`src/rtl/mips_mc_ctrl.sv`:
```
// mips_mc_ctrl -- multi-cycle MIPS control unit.
// Moore-style state machine sequencing fetch, decode, memory, ALU, branch and
// jump steps. Datapath controls are decoded from the current state; only the
// memory handshake (mem_ready) and the ALU zero flag qualify them.
// A per-state wait counter bounds memory stalls. On expiry the instruction is
// abandoned, the sticky mem_err flag is raised and the machine re-fetches.
// Optional feature: define MIPS_MC_CTRL_BNE_EN to add bne (opcode 000101).
// Without it, bne decodes as an illegal opcode.
module mips_mc_ctrl #(
  parameter int unsigned MEM_WAIT_MAX = 15
) (
  input  logic       clk,
  input  logic       rst,
  input  logic [5:0] opcode,
  input  logic [5:0] funct,
  input  logic       zero,
  input  logic       mem_ready,
  output logic       mem_req,
  output logic       iord,
  output logic       mem_write,
  output logic       ir_write,
  output logic       pc_en,
  output logic [1:0] pc_src,
  output logic       alu_src_a,
  output logic [1:0] alu_src_b,
  output logic [2:0] alu_control,
  output logic       reg_dst,
  output logic       mem_to_reg,
  output logic       reg_write,
  output logic [3:0] state,
  output logic       illegal_op,
  output logic       mem_err
);

  typedef enum logic [3:0] {
    S_FETCH  = 4'd0,
    S_DECODE = 4'd1,
    S_MEMADR = 4'd2,
    S_MEMRD  = 4'd3,
    S_MEMWB  = 4'd4,
    S_MEMWR  = 4'd5,
    S_EXEC   = 4'd6,
    S_ALUWB  = 4'd7,
    S_BRANCH = 4'd8,
    S_ADDIEX = 4'd9,
    S_ADDIWB = 4'd10,
    S_JUMP   = 4'd11
  } state_t;

  localparam logic [5:0] OP_RTYPE = 6'b000000;
  localparam logic [5:0] OP_J     = 6'b000010;
  localparam logic [5:0] OP_BEQ   = 6'b000100;
  localparam logic [5:0] OP_ADDI  = 6'b001000;
  localparam logic [5:0] OP_LW    = 6'b100011;
  localparam logic [5:0] OP_SW    = 6'b101011;
`ifdef MIPS_MC_CTRL_BNE_EN
  localparam logic [5:0] OP_BNE   = 6'b000101;
`endif

  localparam logic [7:0] WAIT_MAX = 8'(MEM_WAIT_MAX);

  // R-type funct decode: bit 3 = supported, bits 2:0 = ALU operation.
  // Unsupported functs fall back to add so the datapath stays well-defined.
  function automatic logic [3:0] funct_decode(input logic [5:0] f);
    logic [3:0] r;
    case (f)
      6'b100000: r = {1'b1, 3'b010};
      6'b100010: r = {1'b1, 3'b110};
      6'b100100: r = {1'b1, 3'b000};
      6'b100101: r = {1'b1, 3'b001};
      6'b101010: r = {1'b1, 3'b111};
      default:   r = {1'b0, 3'b010};
    endcase
    return r;
  endfunction

  state_t     state_q, state_d;
  logic [7:0] wait_cnt_q, wait_cnt_d;
  logic       mem_err_q, mem_err_d;
  logic       illegal_op_q, illegal_op_d;
  logic       mem_phase_s;
  logic       timeout_s;
  logic [3:0] funct_dec_s;

  // Memory-access states: the only states where mem_ready is honoured
  assign mem_phase_s = (state_q == S_FETCH) || (state_q == S_MEMRD) || (state_q == S_MEMWR);
  // Timeout fires only if the memory is still not ready on the last allowed cycle
  assign timeout_s   = mem_phase_s && !mem_ready && (wait_cnt_q == WAIT_MAX);
  assign funct_dec_s = funct_decode(funct);
  assign mem_err_d   = mem_err_q | timeout_s;

  // Next-state decode and illegal-instruction detection
  always_comb begin
    state_d      = state_q;
    illegal_op_d = 1'b0;
    case (state_q)
      S_FETCH: begin
        // A fetch timeout simply stays here; pc_en was never raised so the PC is unchanged
        if (mem_ready) begin
          state_d = S_DECODE;
        end else begin
          state_d = S_FETCH;
        end
      end
      S_DECODE: begin
        case (opcode)
          OP_LW, OP_SW: state_d = S_MEMADR;
          OP_RTYPE:     state_d = S_EXEC;
          OP_BEQ:       state_d = S_BRANCH;
`ifdef MIPS_MC_CTRL_BNE_EN
          OP_BNE:       state_d = S_BRANCH;
`endif
          OP_ADDI:      state_d = S_ADDIEX;
          OP_J:         state_d = S_JUMP;
          default: begin
            state_d      = S_FETCH;
            illegal_op_d = 1'b1;
          end
        endcase
      end
      S_MEMADR: begin
        if (opcode == OP_SW) begin
          state_d = S_MEMWR;
        end else begin
          state_d = S_MEMRD;
        end
      end
      S_MEMRD: begin
        // mem_ready wins over a coincident timeout
        if (mem_ready) begin
          state_d = S_MEMWB;
        end else if (timeout_s) begin
          state_d = S_FETCH;
        end else begin
          state_d = S_MEMRD;
        end
      end
      S_MEMWR: begin
        if (mem_ready || timeout_s) begin
          state_d = S_FETCH;
        end else begin
          state_d = S_MEMWR;
        end
      end
      S_EXEC: begin
        state_d      = S_ALUWB;
        illegal_op_d = ~funct_dec_s[3];
      end
      S_ADDIEX: state_d = S_ADDIWB;
      S_MEMWB, S_ALUWB, S_ADDIWB, S_BRANCH, S_JUMP: state_d = S_FETCH;
      default:  state_d = S_FETCH;
    endcase
  end

  // Wait counter: counts stalled memory cycles, restarts on every state change or timeout
  always_comb begin
    if ((state_d != state_q) || timeout_s) begin
      wait_cnt_d = 8'd0;
    end else if (mem_phase_s && !mem_ready && (wait_cnt_q != 8'hFF)) begin
      wait_cnt_d = wait_cnt_q + 8'd1;
    end else begin
      wait_cnt_d = wait_cnt_q;
    end
  end

  // State, wait counter and status flags with synchronous reset
  always_ff @(posedge clk) begin
    if (rst) begin
      state_q      <= S_FETCH;
      wait_cnt_q   <= 8'd0;
      mem_err_q    <= 1'b0;
      illegal_op_q <= 1'b0;
    end else begin
      state_q      <= state_d;
      wait_cnt_q   <= wait_cnt_d;
      mem_err_q    <= mem_err_d;
      illegal_op_q <= illegal_op_d;
    end
  end

  // Datapath control decode; during reset present the quiescent fetch controls with no writes
  always_comb begin
    mem_req     = 1'b0;
    iord        = 1'b0;
    mem_write   = 1'b0;
    ir_write    = 1'b0;
    pc_en       = 1'b0;
    pc_src      = 2'b00;
    alu_src_a   = 1'b0;
    alu_src_b   = 2'b00;
    alu_control = 3'b000;
    reg_dst     = 1'b0;
    mem_to_reg  = 1'b0;
    reg_write   = 1'b0;
    state       = state_q;
    illegal_op  = illegal_op_q;
    mem_err     = mem_err_q;
    if (rst) begin
      mem_req     = 1'b1;
      alu_src_b   = 2'b01;
      alu_control = 3'b010;
      state       = S_FETCH;
      illegal_op  = 1'b0;
      mem_err     = 1'b0;
    end else begin
      case (state_q)
        S_FETCH: begin
          // ir_write/pc_en need mem_ready, so a timeout cycle can never write
          mem_req     = 1'b1;
          alu_src_b   = 2'b01;
          alu_control = 3'b010;
          ir_write    = mem_ready;
          pc_en       = mem_ready;
        end
        S_DECODE: begin
          alu_src_b   = 2'b11;
          alu_control = 3'b010;
        end
        S_MEMADR, S_ADDIEX: begin
          alu_src_a   = 1'b1;
          alu_src_b   = 2'b10;
          alu_control = 3'b010;
        end
        S_MEMRD: begin
          mem_req = 1'b1;
          iord    = 1'b1;
        end
        S_MEMWR: begin
          mem_req   = 1'b1;
          iord      = 1'b1;
          mem_write = ~timeout_s;
        end
        S_MEMWB: begin
          mem_to_reg = 1'b1;
          reg_write  = 1'b1;
        end
        S_EXEC: begin
          alu_src_a   = 1'b1;
          alu_control = funct_dec_s[2:0];
        end
        S_ALUWB: begin
          reg_dst   = 1'b1;
          reg_write = 1'b1;
        end
        S_BRANCH: begin
          alu_src_a   = 1'b1;
          alu_control = 3'b110;
          pc_src      = 2'b01;
`ifdef MIPS_MC_CTRL_BNE_EN
          pc_en       = (opcode == OP_BNE) ? ~zero : zero;
`else
          pc_en       = zero;
`endif
        end
        S_ADDIWB: begin
          reg_write = 1'b1;
        end
        S_JUMP: begin
          pc_src = 2'b10;
          pc_en  = 1'b1;
        end
        default: begin
          mem_req = 1'b0;
        end
      endcase
    end
  end

endmodule
```
`config.mk`:
```
export PLATFORM = ihp-sg13g2
export DESIGN_NAME = mips_mc_ctrl
export DESIGN_NICKNAME = d
export VERILOG_FILES = /design/src/rtl/mips_mc_ctrl.sv
export SDC_FILE = /design/constraint.sdc
export NUM_CORES = 1
export LEC_CHECK = 0
export BUFFER_PORTS_ARGS = -buffer_cell sg13g2_buf_4
export CORE_MARGIN = 20
export CORE_UTILIZATION = 44
export DETAILED_ROUTE_END_ITERATION = 6
export PLACE_DENSITY = 0.65
export SLEW_MARGIN = 20
export SYNTH_ARGS = -nofsm -noshare
export SYNTH_HDL_FRONTEND = slang
export SYNTH_SLANG_ARGS = --single-unit
```
`constraint.sdc`:
```
create_clock -name clk -period 3.7 [get_ports clk]
set_input_delay 0.37 -clock clk [delete_from_list [all_inputs] [get_ports clk]]
set_output_delay 0.37 -clock clk [all_outputs]
set_load 0.005 [all_outputs]
```
After elaboration in Yosys (flattened, before gate mapping)
Index checks and enable logic that the tools add are counted.
{ "word_totals": {"output_inout_bits": 22, "in_bits": 16, "reg_bits": 14, "word_cells": 88} }
{ "classes": {"eq_ne": 24, "n_bitwise": 3, "mux": 37, "reduce_logical": 19, "add_sub_neg": 1} }
{ "op_table": {"columns": ["operator", "count"], "rows": [
  ["equality test 6 bit, second input constant", 7],
  ["case mux 4 bit (5 select lines)", 2],
  ["case mux 4 bit (7 select lines)", 1],
  ["two-way mux 1 bit", 21],
  ["equality test 4 x 3 -> 1 bit, second input constant", 4],
  ["equality test 4 bit, second input constant", 4],
  ["two-way mux 3 bit", 4],
  ["case mux 3 bit (3 select lines)", 1],
  ["adder 8 x 1 -> 8 bit, second input constant", 1],
  ["equality test 4 x 2 -> 1 bit, second input constant", 2],
  ["equality test 8 x 4 -> 1 bit, second input constant", 1],
  ["inequality test 8 bit, second input constant", 1],
  ["OR reduction 2 bit", 4],
  ["OR reduction 4 bit", 2],
  ["equality test 6 x 2 -> 1 bit, second input constant", 1],
  ["equality test 6 x 3 -> 1 bit, second input constant", 1],
  ["equality test 6 x 4 -> 1 bit, second input constant", 1],
  ["logical NOT 6 bit", 1],
  ["two-way mux 2 bit", 3],
  ["case mux 2 bit (3 select lines)", 1],
  ["OR reduction 3 bit", 2],
  ["OR reduction 6 bit", 1],
  ["equality test 4 x 1 -> 1 bit, second input constant", 1],
  ["logical NOT 4 bit", 1],
  ["other kinds (10)", 16]
]} }

Longest topological paths before layout
Gate-level depths: netlist of the first run.
{ "logic_depth": {"ltp_word": 11, "depth_mapped": 8, "mapped_depth_nobuf": 5} }

Least setup slack after synthesis of the first run
Ideal clock, no wire load.
{ "synth_path": {"path_kind": "input-to-output", "startpoint": "input port rst", "endpoint": "output port alu_control[0]", "cell_stages": 6, "t_required_ns": 3.330, "n_path_buf": 1, "arrival_time_ns": 0.937, "slack_ns": 2.393, "path_cell_list": "buf_1 -> inv_1 -> nand2_1 -> inv_1 -> nand2_1 -> nor3_1"} }
{ "synth_between": {"elab_chain_len": 1} }
{ "synth_lines": {"columns": ["item", "line_no", "text"], "rows": [
  ["start: declaration", "13", "input logic rst,"],
  ["two-way mux 3 bit", "198", "if (rst) begin"],
  ["end: declaration", "26", "output logic [2:0] alu_control,"]
]} }
No other way between the ends.

Worst setup path in the final report of the first run
{ "layout_path": {"startpoint": "register state_q[0]", "endpoint": "output port mem_write"} }
{ "layout_between": {"elab_chain_len": 8, "word_cells_on_any_way": 10, "cone_classes": "2 x eq/ne; 2 x mux; 1 x bitwise; 5 x reduce/logical"} }
{ "layout_lines": {"columns": ["item", "line_no", "text"], "rows": [
  ["start: declaration", "77", "state_t state_q, state_d;"],
  ["start signal: assignment", "174", "state_q <= state_d;"],
  ["equality test 4 x 2 -> 1 bit or logical NOT 4 bit (tied branches)", "86", "assign mem_phase_s = (state_q == S_FETCH) || (state_q == S_MEMRD) || (state_q == S_MEMWR);"],
  ["logical OR 1 bit (2 in a row)", "86", null],
  ["logical AND 1 bit (2 in a row)", "88", "assign timeout_s = mem_phase_s && !mem_ready && (wait_cnt_q == WAIT_MAX);"],
  ["inverter 1 bit", "231", "mem_write = ~timeout_s;"],
  ["two-way mux 1 bit *", "206", "case (state_q)"],
  ["two-way mux 1 bit *", "198", null],
  ["end: declaration", "20", "output logic mem_write,"]
]} }
Mark *: on every way between the ends. The rest lies on a longest branch, timed or not.

==> impl_metrics.json, run 1 <==
{
  "status": "finished, final reports clean",
  "worstSetupEndpointType": "output pin",
  "maxCapViolCount": 0,
  "synth-seq-cells": 14,
  "synth.distinct_cells": 31,
  "portBuffers": 37,
  "min-delay-path-class": "reg -> reg",
  "nFillCells": 275,
  "clk_latency_ns": 0.18,
  "grt_antenna_before_repair": 0,
  "die_x_um": 113,
  "ys.flop_type": "dfrbpq_1",
  "core_region_area_um2": 4960,
  "grt_pass1_vias": 1446,
  "ys_seq_area_share_pct": 29.0,
  "final_cell_mix": "buf_4 (40), nor3_1 (21), nor2_1 (16)",
  "slowest_stage": "dfrbpq_1",
  "critPathBufInv": 4,
  "rsz0062_at_grt": "false",
  "nets": 254,
  "ir_worst_vdd_v": 0.00167,
  "max_stage_delay_ns": 0.21,
  "grt.total_usage_pct": 6.05,
  "initial_core_util_pct": 47.6,
  "drv_fanout": 0,
  "final_common_cell": "buf_4",
  "avgRoutedWirePerCell_um": 23.3,
  "synth_cells": 185,
  "overflow": 0,
  "slew_headroom_pct": 73.2,
  "critPathKind": "reg -> out",
  "ys_warn_count": 1,
  "syn_to_final_growth_pct": 26.2,
  "clk_pin_slew_ns": 0.05,
  "p_leak_nw": 140,
  "insertedDiodeCount": 0,
  "hold_viol": 0,
  "ant_nets": 0,
  "drt_iter0_markers": 75,
  "tightestPinTransition_ns": 0.672,
  "setup-tns-final_ns": 0,
  "globalplace.congestion": 0.525,
  "drt_first_pass_iters": 4,
  "min_period_ns": 1.84,
  "required_ns": 3.33,
  "max_freq_mhz": 544,
  "drt-total-wl_um": 5510,
  "netlist_area_um2": 2360,
  "cts_setup_buffers": 0,
  "fin_util_pct": 60.1,
  "cts-root-buf": "buf_4",
  "setup_viol": 0,
  "rows": 18,
  "grt_max_degree": 9,
  "finClkSkew_ns": 0.00396,
  "cts_tree": "done",
  "cts_resized": 0,
  "cts_buffers": 3,
  "cpLargestDelayFamily": "buffers and inverters",
  "drc_errors": 0,
  "worstPathArrival_ns": 1.47,
  "metal2_length_um": 2960,
  "cts_buffer_depth": 2,
  "place_ws_ns": 2.01,
  "cts_max_level": 1,
  "syn-mean-instance-area_um2": 12.8,
  "critPathLaunchType": "flip-flop",
  "die-area_um2": 12800,
  "wl_metal4_um": 58,
  "path_cells": "buf_1, buf_1, xor2_1, mux2_1, buf_1, nor3_2, nor3_1, buf_4",
  "place_area_um2": 2940,
  "dp_hpwl_um": 4640,
  "metal3_length_um": 2490,
  "avgViaCountPerCell": 6.03,
  "grt_pass1_wl_um": 8750,
  "cts_hold_buffers": 0,
  "post-route-period-util_pct": 49.7,
  "final_area_um2": 2980,
  "crit_top_cell": "buf_1",
  "cts_sinks": 14,
  "powerDensity_nw_per_um2": 106,
  "taps": 0,
  "drive_gt1_share_pct": 19.5,
  "setup_ws_ns": 1.86,
  "die_h_um": 113,
  "worstPathMaxFanout": 8,
  "num_vias": 1423,
  "ioPinCount": 38,
  "slew_viol_final": 0
}
[layout make-up]
class	instances	area, um^2	area share [%]
multi-input cells	145	1470	49.4
flip-flops and latches	14	686	23.0
repair buffers	46	602	20.2
tie cells	14	102	3.41
inverters	14	76.2	2.55
clock buffers	3	43.5	1.46
[metrics by stage]
step	power [mW]	hold slack, ns	std cells
finish	0.315	0.312	236
global route	0.328	0.338	236
CTS	0.317	0.311	236
detailed placement	0.257	0.296	233
global placement	0.255	0.297	233
floorplan	0.237	0.280	198
[worst reg2reg max path: cells and delay by family, from the launching register on]
kind,cells,stage delay [ns]
AND/OR/NAND/NOR,3,0.61
XOR/XNOR,1,0.14
buffers and inverters,3,0.49
flip-flops,1,0.21
multiplexers,1,0.12
[flip-flops by register name, summed over array words and instances (netlist names)]
signal	cells
wait_cnt_q	8
mem_err_q	1
illegal_op_q	1
state_q	4
[synthesized netlist by cell type (2+ instances only)]
cell type,instances,area [um^2]
nor3_1,21,191
nor2_1,16,116
dfrbpq_1,14,686
inv_1,14,76.2
nand2_1,13,94.3
a21oi_1,10,90.7
o21ai_1,10,90.7
nand3_1,9,81.6
nor2b_1,9,81.6
a22oi_1,7,75.9
and2_1,6,54.4
nor4_1,6,65.3
buf_1,5,36.3
and3_1,4,50.8
nand4_1,4,43.5
nor4_2,4,87.1
a21o_1,3,38.1
a221oi_1,3,43.5
buf_4,3,43.5
mux2_1,3,54.4
nand2b_1,3,27.2
or2_1,3,27.2
xnor2_1,3,43.5
xor2_1,3,43.5
and4_1,2,29.0
buf_2,2,18.1
[power breakdown]
group / internal (mW) / total, mW / switching (mW)
clock network: 0.0299 / 0.0602 / 0.0302
registers: 0.206 / 0.208 / 0.00122
logic: 0.0208 / 0.0472 / 0.0263
total: 0.257 / 0.315 / 0.0577
[worst paths after layout]
kind,start,end,slack [ns],depth (start not counted)
worst max-delay path,state_q[0]$_SDFF_PP0_,mem_write,1.86,8
worst min-delay path,mem_err_q$_SDFF_PP0_,mem_err_q$_SDFF_PP0_,0.31,2
worst max register to register,state_q[0]$_SDFF_PP0_,wait_cnt_q[6]$_SDFFE_PP0P_,2.00,8
worst min register to register,mem_err_q$_SDFF_PP0_,mem_err_q$_SDFF_PP0_,0.31,2
[cells by family after synthesis]
group / synth area share [%]
AOI/OAI and AO/OA: 14.3
muxes: 2.30
and+or+nand+nor: 42.0
DFF: 29.0
buffers and inverters: 8.37
other: 0.307
xor gates and xnor gates: 3.68
[layer usage]
layer / GRT usage (%) / share of wire (%) / up-vias
Metal1: - / - / 755
Metal2: 15.4 / 54 / 646
Metal3: 9.50 / 45 / 22
Metal4: 0 / 1.1 / 0
Metal5: 0 / 0 / -
(Power assumes the default switching activity.)
==> run 2: changes to the inputs <==
==> constraint.sdc (replaced) <==
create_clock -name clk -period 1.9 [get_ports clk]
set_input_delay 0.19 -clock clk [delete_from_list [all_inputs] [get_ports clk]]
set_output_delay 0.19 -clock clk [all_outputs]
set_load 0.005 [all_outputs]
==> run 2 against run 1 <==
Net effect: critical path depth fell by 1; final cell count is the same; sequential power is 95% higher; setup slack got worse by 1.5 ns; power rose by 94%; non-clock buffer count unchanged; combinational power is 92% higher; clock power rose by 91%; clock skew down 0.00087 ns; wire length fell by 0.53%; highest routed layer unchanged.
==> impl_metrics.json, run 2 (same netlist as run 1, synthesis figures left out) <==
{
  "syn_to_final_growth_pct": 26.2,
  "worstPathMaxFanout": 5,
  "drive_gt1_share_pct": 19.5,
  "cts_sinks": 14,
  "status": "finished, final reports clean",
  "worstPathArrival_ns": 1.34,
  "cts_hold_buffers": 0,
  "critPathKind": "reg -> out",
  "max_freq_mhz": 654,
  "cts_resized": 0,
  "largest_register": "wait_cnt_q",
  "drt_first_pass_iters": 4,
  "hold_end": "mem_err_q$_SDFF_PP0_",
  "cts_max_level": 1,
  "die_x_um": 113,
  "nets": 254,
  "ir_worst_vdd_v": 0.00108,
  "slew_viol_final": 0,
  "taps": 0,
  "p_leak_nw": 135,
  "powerDensity_nw_per_um2": 205,
  "rr_worst_depth": 7,
  "rsz0062_at_grt": "false",
  "final_cell_mix": "buf_4 (40), nor3_1 (21), nor2_1 (16)",
  "cts-root-buf": "buf_4",
  "top_regs": "wait_cnt_q: 8 flops, state_q: 4 flops",
  "clk_latency_ns": 0.17,
  "cts_tree": "done",
  "power_mw": 0.611,
  "dp_hpwl_um": 4610,
  "critPathLaunchType": "flip-flop",
  "hold_viol": 0,
  "num_vias": 1407,
  "holdPathStages": 2,
  "rows": 18,
  "min_period_ns": 1.53,
  "grt_max_degree": 9,
  "final_common_cell": "buf_4",
  "holdCritStartpoint": "mem_err_q$_SDFF_PP0_",
  "largest_reg_flops": 8,
  "drc_errors": 0,
  "finClkSkew_ns": 0.00308,
  "post-route-period-util_pct": 80.4,
  "ant_nets": 0,
  "maxCapViolCount": 0,
  "ioPinCount": 38,
  "reg2reg_slack_ns": 0.42,
  "avgRoutedWirePerCell_um": 23.2,
  "drv_fanout": 0,
  "r2r_end": "wait_cnt_q[3]$_SDFFE_PP0P_",
  "grt.total_usage_pct": 6.24,
  "drt-total-wl_um": 5480,
  "setup_ws_ns": 0.371,
  "clk_pin_slew_ns": 0.05,
  "cts_setup_buffers": 0,
  "die_h_um": 113,
  "hold_slack_ns": 0.312,
  "required_ns": 1.71,
  "place_ws_ns": 0.476,
  "grt_pass1_wl_um": 9180,
  "r2r_start": "state_q[0]$_SDFF_PP0_",
  "grt_antenna_before_repair": 0,
  "core_region_area_um2": 4960,
  "min-delay-path-class": "reg -> reg",
  "insertedDiodeCount": 0,
  "overflow": 0,
  "drt_iter0_markers": 63,
  "globalplace.congestion": 0.519,
  "initial_core_util_pct": 47.6,
  "die-area_um2": 12800,
  "portBuffers": 37,
  "cts_buffers": 3,
  "setup_viol": 0,
  "slew_headroom_pct": 89.6,
  "grt_pass1_vias": 1455,
  "avgViaCountPerCell": 5.96,
  "fin_util_pct": 60.1,
  "worstSetupEndpointType": "output pin",
  "cts_buffer_depth": 2,
  "setup-tns-final_ns": 0,
  "tightestPinTransition_ns": 0.260
}
==> run 2: per-stage QoR <==
stage,cells,area [um^2]
final,236,2980
after global routing,236,2980
after CTS,236,2980
after detailed placement,233,2940
after global placement,233,2940
after floorplan,198,2460
==> run 2: report_power, final <==
group	switching, mW	internal (mW)
logic	0.0496	0.0407
registers	0.00341	0.402
clock network	0.0569	0.0582
==> run 2: final cells by class <==
cell class / instances / area [um^2]
clock buffers: 3 / 43.5
fillers: 292 / 1980
flip-flops and latches: 14 / 686
inverters: 14 / 76.2
tie cells: 14 / 102
multi-input cells: 145 / 1470
repair buffers: 46 / 602
==> run 2: how the worst max path moves through the flow <==
| stage | from | end | slack [ns] | cells after the start |
|---|---|---|---|---|
| floorplan | state_q[2]$_SDFF_PP0_ | wait_cnt_q[5]$_SDFFE_PP0P_ | 0.73 | 7 |
| CTS | state_q[0]$_SDFF_PP0_ | mem_req | 0.37 | 6 |
| global route | state_q[0]$_SDFF_PP0_ | mem_req | 0.25 | 6 |
| detailed placement | state_q[0]$_SDFF_PP0_ | wait_cnt_q[3]$_SDFFE_PP0P_ | 0.48 | 7 |
| finish | state_q[3]$_SDFF_PP0_ | alu_src_b[1] | 0.37 | 7 |
| global placement | state_q[0]$_SDFF_PP0_ | wait_cnt_q[3]$_SDFFE_PP0P_ | 0.49 | 7 |
==> run 2: layer usage <==
layer | global-route usage (%) | part of all wire, % | up-vias | wire length [um]
Metal1 | - | - | 757 | -
Metal2 | 16.2 | 55 | 631 | 3040
Metal3 | 9.56 | 43 | 19 | 2360
Metal5 | 0 | 0 | - | 0
Metal4 | 0 | 1.4 | 0 | 77
==> run 2: critical path, cell delays in order, from the launching register on <==
cell and delay [ns]:
dfrbpq_1 0.23, buf_1 0.13, inv_1 0.13, nand2_1 0.10, nor2_1 0.23, nor2_1 0.09, nor3_1 0.13, buf_4 0.13
